`config.mk`:
```
export PLATFORM = asap7
export DESIGN_NAME = i2s_tx
export DESIGN_NICKNAME = d
export VERILOG_FILES = /design/src/rtl/i2s_pkg.sv /design/src/rtl/i2s_bitclk.sv /design/src/rtl/i2s_tx.sv
export SDC_FILE = /design/constraint.sdc
export NUM_CORES = 1
export LEC_CHECK = 0
export BUFFER_PORTS_ARGS = -buffer_cell BUFx2_ASAP7_75t_R
export CAP_MARGIN = 25
export CORE_MARGIN = 2.5
export CORE_UTILIZATION = 40
export CORNER = TC
export CTS_BUF_LIST = BUFx4_ASAP7_75t_R BUFx8_ASAP7_75t_R
export DETAILED_ROUTE_END_ITERATION = 8
export GPL_TIMING_DRIVEN = 0
export SLEW_MARGIN = 20
export SYNTH_ARGS = -nofsm -noshare
export SYNTH_HDL_FRONTEND = slang
export SYNTH_SLANG_ARGS = --single-unit
```
`constraint.sdc`:
```
# times in ps, capacitances in fF
create_clock -name clk -period 808 [get_ports clk]
set_clock_uncertainty 15 [all_clocks]
set_input_delay 80.8 -clock clk [delete_from_list [all_inputs] [get_ports clk]]
set_output_delay 80.8 -clock clk [all_outputs]
set_load 5 [all_outputs]
```
`src/rtl/i2s_pkg.sv`:
```
// rtl/i2s_pkg.sv - shared defaults and FSM state type for the I2S transmitter
package i2s_pkg;
   localparam int DEF_DATA_W   = 24;
   localparam int DEF_SCLK_DIV = 4;

   typedef enum logic [1:0] {
      SYNC  = 2'd0,
      SHIFT = 2'd1,
      PAD   = 2'd2
   } i2s_state_e;
endpackage

```
`src/rtl/i2s_bitclk.sv`:
```
// rtl/i2s_bitclk.sv - sclk generator advancing on mclk pulses, realigned by resync
module i2s_bitclk
   import i2s_pkg::*;
#(
   parameter int SCLK_DIV = DEF_SCLK_DIV
) (
   input  logic clk,
   input  logic rst,
   input  logic mclk,
   input  logic run,
   input  logic resync,
   output logic sclk,
   output logic sclk_fall
);
   localparam int TICK_W = (SCLK_DIV > 1) ? $clog2(SCLK_DIV) : 1;
   localparam logic [TICK_W-1:0] TICK_MAX = TICK_W'(SCLK_DIV - 1);

   logic [TICK_W-1:0] tick;
   logic              tick_wrap;

   // resync wins over a coincident mclk pulse so the slot always restarts cleanly
   assign tick_wrap = mclk && run && !resync && (tick == TICK_MAX);
   assign sclk_fall = tick_wrap && sclk;

   always_ff @(posedge clk) begin
      if (rst || resync || !run) begin
         tick <= '0;
         sclk <= 1'b0;
      end else if (mclk) begin
         if (tick == TICK_MAX) begin
            tick <= '0;
            sclk <= ~sclk;
         end else begin
            tick <= tick + TICK_W'(1);
         end
      end
   end
endmodule

```
`src/rtl/i2s_tx.sv`:
```
// rtl/i2s_tx.sv - I2S serializer: staging/active sample registers, shifter and framing FSM
// Define I2S_UNDERRUN_REPEAT_EN to repeat the last pair on underrun instead of playing silence.
module i2s_tx
   import i2s_pkg::*;
#(
   parameter int DATA_W   = DEF_DATA_W,
   parameter int SCLK_DIV = DEF_SCLK_DIV
) (
   input  logic              clk,
   input  logic              rst,
   input  logic              mclk,
   input  logic              lrck,
   input  logic [DATA_W-1:0] s_left,
   input  logic [DATA_W-1:0] s_right,
   input  logic              s_valid,
   output logic              s_ready,
   output logic              sclk,
   output logic              sdata,
   output logic              underrun
);
   localparam int BIT_W = $clog2(DATA_W + 1);
   localparam logic [BIT_W-1:0] BIT_LAST = BIT_W'(DATA_W);

   logic                lrck_d;
   logic                lrck_edge;
   logic                fall_edge;
   logic                stage_full;
   logic [2*DATA_W-1:0] stage;
   logic [2*DATA_W-1:0] active;
   logic [2*DATA_W-1:0] active_next;
   logic [DATA_W-1:0]   shift;
   logic [BIT_W-1:0]    bit_cnt;
   logic                sclk_fall;
   logic                load;
   i2s_state_e          state_q;
   i2s_state_e          state_d;

   always_ff @(posedge clk) lrck_d <= lrck;

   assign lrck_edge = (lrck != lrck_d);
   assign fall_edge = lrck_edge && !lrck;
   assign s_ready   = !stage_full;
   assign underrun  = fall_edge && !stage_full && !rst;

   always_comb begin
      active_next = active;
      if (fall_edge) begin
         if (stage_full) begin
            active_next = stage;
         end else begin
`ifdef I2S_UNDERRUN_REPEAT_EN
            active_next = active;
`else
            active_next = '0;
`endif
         end
      end
   end

   // a handshake cannot coincide with a full-staging transfer because s_ready is low
   always_ff @(posedge clk) begin
      if (rst) begin
         stage_full <= 1'b0;
         stage      <= '0;
         active     <= '0;
      end else begin
         active <= active_next;
         if (fall_edge && stage_full) begin
            stage_full <= 1'b0;
         end else if (s_valid && s_ready) begin
            stage      <= {s_left, s_right};
            stage_full <= 1'b1;
         end
      end
   end

   i2s_bitclk #(.SCLK_DIV(SCLK_DIV)) u_bitclk (
      .clk       (clk),
      .rst       (rst),
      .mclk      (mclk),
      .run       (state_q != SYNC),
      .resync    (load),
      .sclk      (sclk),
      .sclk_fall (sclk_fall)
   );

   always_comb begin
      state_d = state_q;
      load    = 1'b0;
      case (state_q)
         SYNC: begin
            if (fall_edge) begin
               state_d = SHIFT;
               load    = 1'b1;
            end
         end
         SHIFT: begin
            if (lrck_edge) begin
               load = 1'b1;
            end else if (sclk_fall && bit_cnt == BIT_LAST) begin
               state_d = PAD;
            end
         end
         PAD: begin
            if (lrck_edge) begin
               state_d = SHIFT;
               load    = 1'b1;
            end
         end
         default: state_d = SYNC;
      endcase
   end

   always_ff @(posedge clk) begin
      if (rst) begin
         state_q <= SYNC;
         shift   <= '0;
         bit_cnt <= '0;
         sdata   <= 1'b0;
      end else begin
         state_q <= state_d;
         if (load) begin
            shift   <= lrck ? active_next[DATA_W-1:0] : active_next[2*DATA_W-1:DATA_W];
            bit_cnt <= '0;
            sdata   <= 1'b0;
         end else if (state_q == SHIFT && sclk_fall) begin
            if (bit_cnt == BIT_LAST) begin
               sdata <= 1'b0;
            end else begin
               sdata   <= shift[DATA_W-1];
               shift   <= {shift[DATA_W-2:0], 1'b0};
               bit_cnt <= bit_cnt + BIT_W'(1);
            end
         end
      end
   end
endmodule
```
* Word-level counts from Yosys, hierarchy flattened
Index checks and enable logic that the tools add are counted.
** Word-level totals
- Register bits :: 133
- Bits of input ports :: 53
- Word-level logic and storage cells :: 70
** Operators by class
- $add $sub $neg :: 2
- Eq/ne operators :: 10
- Multiplexer cells :: 16
- Bitwise gates (word level) :: 3
- Reductions and logical operators :: 29
** Operator list (number)
- 2-to-1 mux 24 bit :: 4
- 2-to-1 mux 48 bit :: 2
- logical AND 1 bit :: 11
- 2-to-1 mux 2 bit :: 5
- inequality test 2 bit (second input constant) :: 4
- AND reduction 2 bit :: 4
- case mux 2 bit (3 select lines) :: 1
- OR reduction 2 bit :: 3
- adder 5 x 1 -> 5 bit (second input constant) :: 1
- == test 5 bit (second input constant) :: 1
- zero test 1 bit :: 5
- == test 2 bit (second input constant) :: 2
- AND reduction 4 bit :: 1
- nonzero test 2 bit :: 2
- 2-to-1 mux 1 bit :: 3
- inverter 1 bit :: 3
- adder 2 x 1 -> 2 bit (second input constant) :: 1
- == test 2 x 1 -> 1 bit (second input constant) :: 1
- zero test 2 bit :: 1
- logical OR 1 bit :: 2
- inequality test 2 x 1 -> 1 bit (second input constant) :: 1
- case mux 1 bit (2 select lines) :: 1
- inequality test 1 bit :: 1

* Depth between registers and ports, before layout
Gate-level depths: netlist (run 1).
- Word-level depth :: 12
- Gate-level depth with buffers :: 7
- Depth with buffers taken out :: 4

* Modules after synthesis
Synthesis (run 1) repeated with hierarchy kept, for this count alone.
** Unflattened totals
- Cell total of the unflattened synthesis :: 718
- Area total of the unflattened synthesis :: 99.902 µm²
** Modules (own cells, without submodules)
- i2s_tx :: times used 1, cells an instance 698, area each 97.453 µm²
- i2s_bitclk :: times used 1, cells an instance 20, area each 2.449 µm²

* Worst setup path before layout (run 1)
Ideal clock, no wire load.
- Kind :: reg-to-output
- Start point :: reg stage_full
- End point :: out underrun
- Arrival time :: 193.0 ps
- Setup slack :: 519.2 ps
- Stages on the path, launching flop included :: 4
- Buffers on the path :: 2
- Cell sequence :: DFFHQNx1 > BUFx2 > BUFx2 > AND3x1
** Between the ends
- Cells in the longest elaborated chain, start to end :: 3
** RTL lines
- start: declaration :: RTL line i2s_tx.sv:27 : logic stage_full;
- start signal: assignment :: RTL line i2s_tx.sv:63 : stage_full <= 1'b0;
- start signal: assignment :: RTL line i2s_tx.sv:69 : stage_full <= 1'b0;
- start signal: assignment :: RTL line i2s_tx.sv:72 : stage_full <= 1'b1;
- zero test 1 bit :: RTL line i2s_tx.sv:43 : assign underrun = fall_edge && !stage_full && !rst;
- logical AND 1 bit (2 in series) :: RTL line i2s_tx.sv:43
- end: declaration :: RTL line i2s_tx.sv:19 : output logic underrun
No other way between the ends.

* Final worst setup path (run 1)
- Start point :: reg lrck_d
- End point :: out underrun
** Between the ends
- Cells in the longest elaborated chain, start to end :: 4
** RTL lines
- start: declaration :: RTL line i2s_tx.sv:24 : logic lrck_d;
- start signal: assignment :: RTL line i2s_tx.sv:38 : always_ff @(posedge clk) lrck_d <= lrck;
- inequality test 1 bit :: RTL line i2s_tx.sv:40 : assign lrck_edge = (lrck != lrck_d);
- logical AND 1 bit :: RTL line i2s_tx.sv:41 : assign fall_edge = lrck_edge && !lrck;
- logical AND 1 bit (2 in series) :: RTL line i2s_tx.sv:43
No other way between the ends.

==> results_dict.tcl, run 1 <==
set metrics [dict create \
    dieArea_um2 407 \
    synthDistinctLibCells 30 \
    vias_per_cell 7.71 \
    post_cts_resized 0 \
    rows 55 \
    synth_area_per_cell_um2 0.147 \
    cts_buffers 17 \
    cp-start-kind "flip-flop" \
    hold_buffers 1 \
    wl_um 2130 \
    portBuffers 56 \
    period_share_pct 47.0 \
    ant_nets 0 \
    cp-end-kind "output pin" \
    critical_path_class "reg2out" \
    cts_root_buf "BUFx4" \
    yosys-top-cells-area "DFFHQNx1, OA21x2, OR3x1, OA211x2, AO31x2" \
    drtIter0Drc 104 \
    fillers 1117 \
    layout_commonest_cell "DFFHQNx1" \
    gr-usage-all-layers_pct 6.27 \
    drt-m2-wl_um 868 \
    layout_common_cells "DFFHQNx1, BUFx2, OA21x2, OR3x1" \
    vias 6359 \
    utilization_pct 46.6 \
    diodes 0 \
    hpwlAfterDp_um 1590 \
    core_area_um2 225 \
    synth_fa_ha_area_share_pct 0 \
    grt_pass1_vias 5929 \
    slew_headroom_pct 78.8 \
    clockBufferDepth 2 \
    cap_violations 0 \
    grt_pass1_wl_um 3270 \
    p_per_area_nw_per_um2 4240 \
    synthXorXnorAreaFrac_pct 0.523 \
    ys.flop_type "DFFHQNx1" \
    route.m4.wl_um 185 \
    clock_latency_ps 81 \
    nets 756 \
    cp_max_fo 10 \
    ir_worst_vdd_uv 1350 \
    synth_compound_area_share_pct 31.4 \
    drive_above_1_share_pct 45.0 \
    yosysWarningCount 1 \
    worstPathRequired_ps 712 \
    remaining_drc_errors 0 \
    seq_area_frac_synth_pct 42.2 \
    finalHoldViolCount 0 \
    syn_area_um2 92.0 \
    synth_top_cell_area_share_pct 42.2 \
    cts_tree "built" \
    grt_max_degree 17 \
    io_pins 57 \
    clock-sinks 133 \
    die_h_um 20.2 \
    timing.fmax_mhz 2630 \
    cts.htree.levels 4 \
    min_period_ps 380 \
    globalplace.congestion 0.555 \
    drv_slew 0 \
    syn_to_final_growth_pct 13.6 \
    tightest_slew_ps 67.7 \
    synth_comb_area_leader "compound AO/OA/AOI/OAI gates" \
    postCtsSetupRepairBufs 0 \
    ys_seq_elements 133 \
    dr.max_layer_used "M5" \
    p_leak_uw 0.0857 \
    dr.pass1.iters 4 \
    yosys.area_share.simple_pct 19.3 \
    synthArstFlopShare_pct 0 \
    yosys.area.top_type "DFFHQNx1" \
    clk_pin_slew_worst_paths_ps 18 \
    wl_m3_um 1040 \
    routedWlPerCell_um 2.58 \
    status "completed" \
    syn_inst 627 \
    rsz0062_at_grt "false" \
    setup_tns_ps 0 \
    initial_core_util_pct 41.0 \
    finalSetupViolations 0 \
    hold_path.class "in2reg" \
    die_x_um 20.2 \
    synth.net_count 680 \
    worstPathArrival_ps 284 \
    overflow 0 \
]
worst paths after layout:
path | start | endpoint | slack [ps] | cells past startpoint
hold reg to reg | bit_cnt[3] | bit_cnt[3] | 42 | 1
hold / removal | lrck | lrck_d | 13 | 2
setup / recovery | lrck_d | underrun | 428 | 4
setup reg to reg | stage_full | stage[32] | 510 | 5
metrics by stage:
step | hold slack, ps | power [uW] | cells | setup WS, ps | instance area, um2
5_1_grt | 8.30 | 454 | 825 | 413 | 105
6_report | 13.2 | 443 | 825 | 428 | 105
3_5_place_dp | 42.1 | 280 | 793 | 467 | 99.3
2_1_floorplan | 39.2 | 267 | 627 | 519 | 92.0
4_1_cts | 10.9 | 444 | 825 | 425 | 105
3_3_place_gp | 42.0 | 280 | 793 | 466 | 99.3
cell type report:
type                    instances  area (um2)  share of cell area [%]
plain buffers                  67        5.37                    5.13
clock buffers                  17        2.90                    2.78
clock inverters                14        2.29                    2.19
inverters                      16       0.700                   0.669
multi-input cells             411        47.2                    45.1
flip-flops and latches        133        38.8                    37.1
well taps                     110        3.21                    3.07
repair buffers                 57        4.16                    3.97
cell usage after synthesis, types with 2 or more instances:
library cell / instances
XNOR2x2: 2
AOI21x1: 2
AND4x1: 2
INVx1: 16
NOR2x1: 52
AO221x1: 22
BUFx3: 3
OR5x1: 3
OR4x1: 5
OR2x2: 3
AO21x1: 2
DFFHQNx1: 133
NAND2x1: 51
AOI221x1: 23
OR3x1: 71
AO31x2: 25
BUFx2: 58
AND3x1: 6
AND5x1: 2
AND2x2: 5
OA211x2: 52
BUFx6f: 6
OA21x2: 76
registers in the layout, indices dropped and copies added (netlist names):
register       flops
stage             48
stage_full         1
u_bitclk.sclk      1
u_bitclk.tick      2
lrck_d             1
state_q            2
active            48
bit_cnt            5
shift             24
sdata              1
layer usage:
metal	track usage, %	up-vias
M7	0	-
M6	0	0
M5	1.21	0
M4	2.71	43
M3	12.4	314
M2	14.1	3554
M1	-	2448
logic make-up after synthesis:
| group | count (synthesis) |
|---|---|
| AOI/OAI and AO/OA | 208 |
| xor gates and xnor gates | 3 |
| buffers and inverters | 83 |
| DFF | 133 |
| and+or+nand+nor | 200 |
report_power, final:
group / switching, uW / internal (uW) / total [uW] / leakage [uW]
combinational: 30.7 / 27.3 / 58.0 / 0.0503
clock: 89.8 / 79.6 / 169 / 0.00576
sequential: 8.47 / 207 / 216 / 0.0297
total: 129 / 314 / 443 / 0.0857
critical path, cell delays in order, from the launching register on:
cell      delay (ps)
DFFHQNx1          60
NOR2x1            41
BUFx2             47
AND3x1            29
BUFx2             28
Power figures use the tool's default switching activity.
==> run 2: changes to the inputs <==
Clock period 808 ps to 370 ps, I/O delays scaled along.
==> run 2 against run 1 <==
  * Sequential share of layout area shrank 2.4 points
  * Largest power group unchanged
  * Utilization increased by 3.3 points
  * Critical path depth unchanged
  * Via count is 6.5% higher
  * Combinational power grew to 2.5 times the previous value
  * Final area rose by 7.0%
  * Flip-flop and latch count is the same
  * Die area unchanged
  * First-iteration DRC count up 38%
  * Clock power up 120%
  * Worst hold slack got worse by 8.9 ps
  * Non-clock buffer count rose by 101
  * Largest cell class unchanged
==> results_dict.tcl, run 2 (same netlist as run 1, synthesis figures left out) <==
set metrics [dict create \
    clockBufferDepth 2 \
    cp_max_fo 10 \
    power_uw 986 \
    vias_per_cell 7.31 \
    cp_common_cell "BUFx2" \
    route.m4.wl_um 172 \
    slew_headroom_pct 78.9 \
    drt-m2-wl_um 893 \
    setup_tns_ps 0 \
    diodes 0 \
    crit_path_max_incr_delay_ps 60 \
    period_share_pct 91.2 \
    fillers 1119 \
    vias 6771 \
    dp_slack_ps 69.5 \
    initial_core_util_pct 41.0 \
    critical_path_class "reg2out" \
    timing.fmax_mhz 2960 \
    grt_pass1_vias 6371 \
    clk_pin_slew_worst_paths_ps 18 \
    finalHoldViolCount 0 \
    grt_max_degree 17 \
    drv_slew 0 \
    p_leak_uw 0.0926 \
    cp-start-kind "flip-flop" \
    rsz0062_at_grt "false" \
    die_h_um 20.2 \
    cts_buffers 17 \
    layout.area.seq_um2 38.8 \
    dieArea_um2 407 \
    finalSetupViolations 0 \
    nets 857 \
    routedWlPerCell_um 2.35 \
    clock-sinks 133 \
    ir_worst_vdd_uv 2940 \
    hold_path.class "in2reg" \
    globalplace.congestion 0.555 \
    layout_common_cells "BUFx2, DFFHQNx1, OA21x2, OR3x1" \
    layout_commonest_cell "BUFx2" \
    gr-usage-all-layers_pct 6.46 \
    drive_above_1_share_pct 51.8 \
    worstPathArrival_ps 286 \
    multi_input_area_um2 47.2 \
    syn_to_final_growth_pct 21.6 \
    io_pins 57 \
    reg_top3 "active (48), stage (48), shift (24)" \
    fin_ws_ps 32.4 \
    path_cells "NOR2x1, BUFx2, AND3x1, BUFx2" \
    hold_ws_ps 4.29 \
    grt_pass1_wl_um 3410 \
    clock_latency_ps 80 \
    cts_root_buf "BUFx4" \
    drtIter0Drc 144 \
    portBuffers 56 \
    wl_m3_um 1070 \
    cap_violations 0 \
    tightest_slew_ps 67.4 \
    min_period_ps 338 \
    overflow 0 \
    wl_um 2180 \
    rows 55 \
    postCtsSetupRepairBufs 0 \
    core_area_um2 225 \
    worstPathRequired_ps 318 \
    cts_tree "built" \
    status "completed" \
    slowest_stage "DFFHQNx1" \
    cp-end-kind "output pin" \
    cts.htree.levels 4 \
    remaining_drc_errors 0 \
    dr.pass1.iters 3 \
    die_x_um 20.2 \
    ant_nets 0 \
    p_per_area_nw_per_um2 8810 \
    hpwlAfterDp_um 1590 \
]
==> run 2: cell count changes in the layout (fill, tap and decap cells not counted), sizes merged <==
cell / delta
BUF: +101
==> run 2: worst paths after layout <==
check / startpoint / depth (start not counted) / endpoint / slack (ps)
setup / recovery: lrck_d / 4 / underrun / 32
hold reg to reg: bit_cnt[3] / 1 / bit_cnt[3] / 42
hold / removal: lrck / 4 / lrck_d / 4
setup reg to reg: stage_full / 5 / stage[44] / 72
==> run 2: worst max-delay path: cells and delay by family, from the launching register on <==
family	cells	cell delay [ps]
buffers and inverters	2	75
and+or+nand+nor	2	70
DFF	1	60
==> run 2: layout make-up <==
class	instances	area share (%)
Sequential cell	133	34.7
Clock inverter	14	2.05
Buffer	67	4.79
Timing Repair Buffer	158	10.3
Clock buffer	17	2.59
Tap cell	110	2.87
Multi-Input combinational cell	411	42.1
Inverter	16	0.625
==> run 2: metal layers <==
| metal | up-vias | global-route usage (%) | part of all wire (%) |
|---|---|---|---|
| M3 | 319 | 13.1 | 49 |
| M2 | 3763 | 14.5 | 41 |
| M5 | 0 | 1.29 | 2.0 |
| M4 | 39 | 2.34 | 7.9 |
| M7 | - | 0 | 0 |
| M1 | 2650 | - | - |
| M6 | 0 | 0 | 0 |
==> run 2: timing repair <==
item	in CTS	in global routing
endpoints found under the hold margin	53	1
hold buffers	101	1
resized for setup	0	0
==> run 2: report_power, final <==
group	switching (uW)	total, uW	internal, uW
Sequential	18.5	471	453
Combinational	71.5	145	73.1
Clock	196	370	174
==> run 2: stage by stage <==
stage,util [%],cell area [um2],cells
global placement,44.2,99.3,793
global route,49.8,112,926
CTS,49.8,112,925
floorplan,-,92.0,627
detailed placement,44.2,99.3,793
finish,49.8,112,926
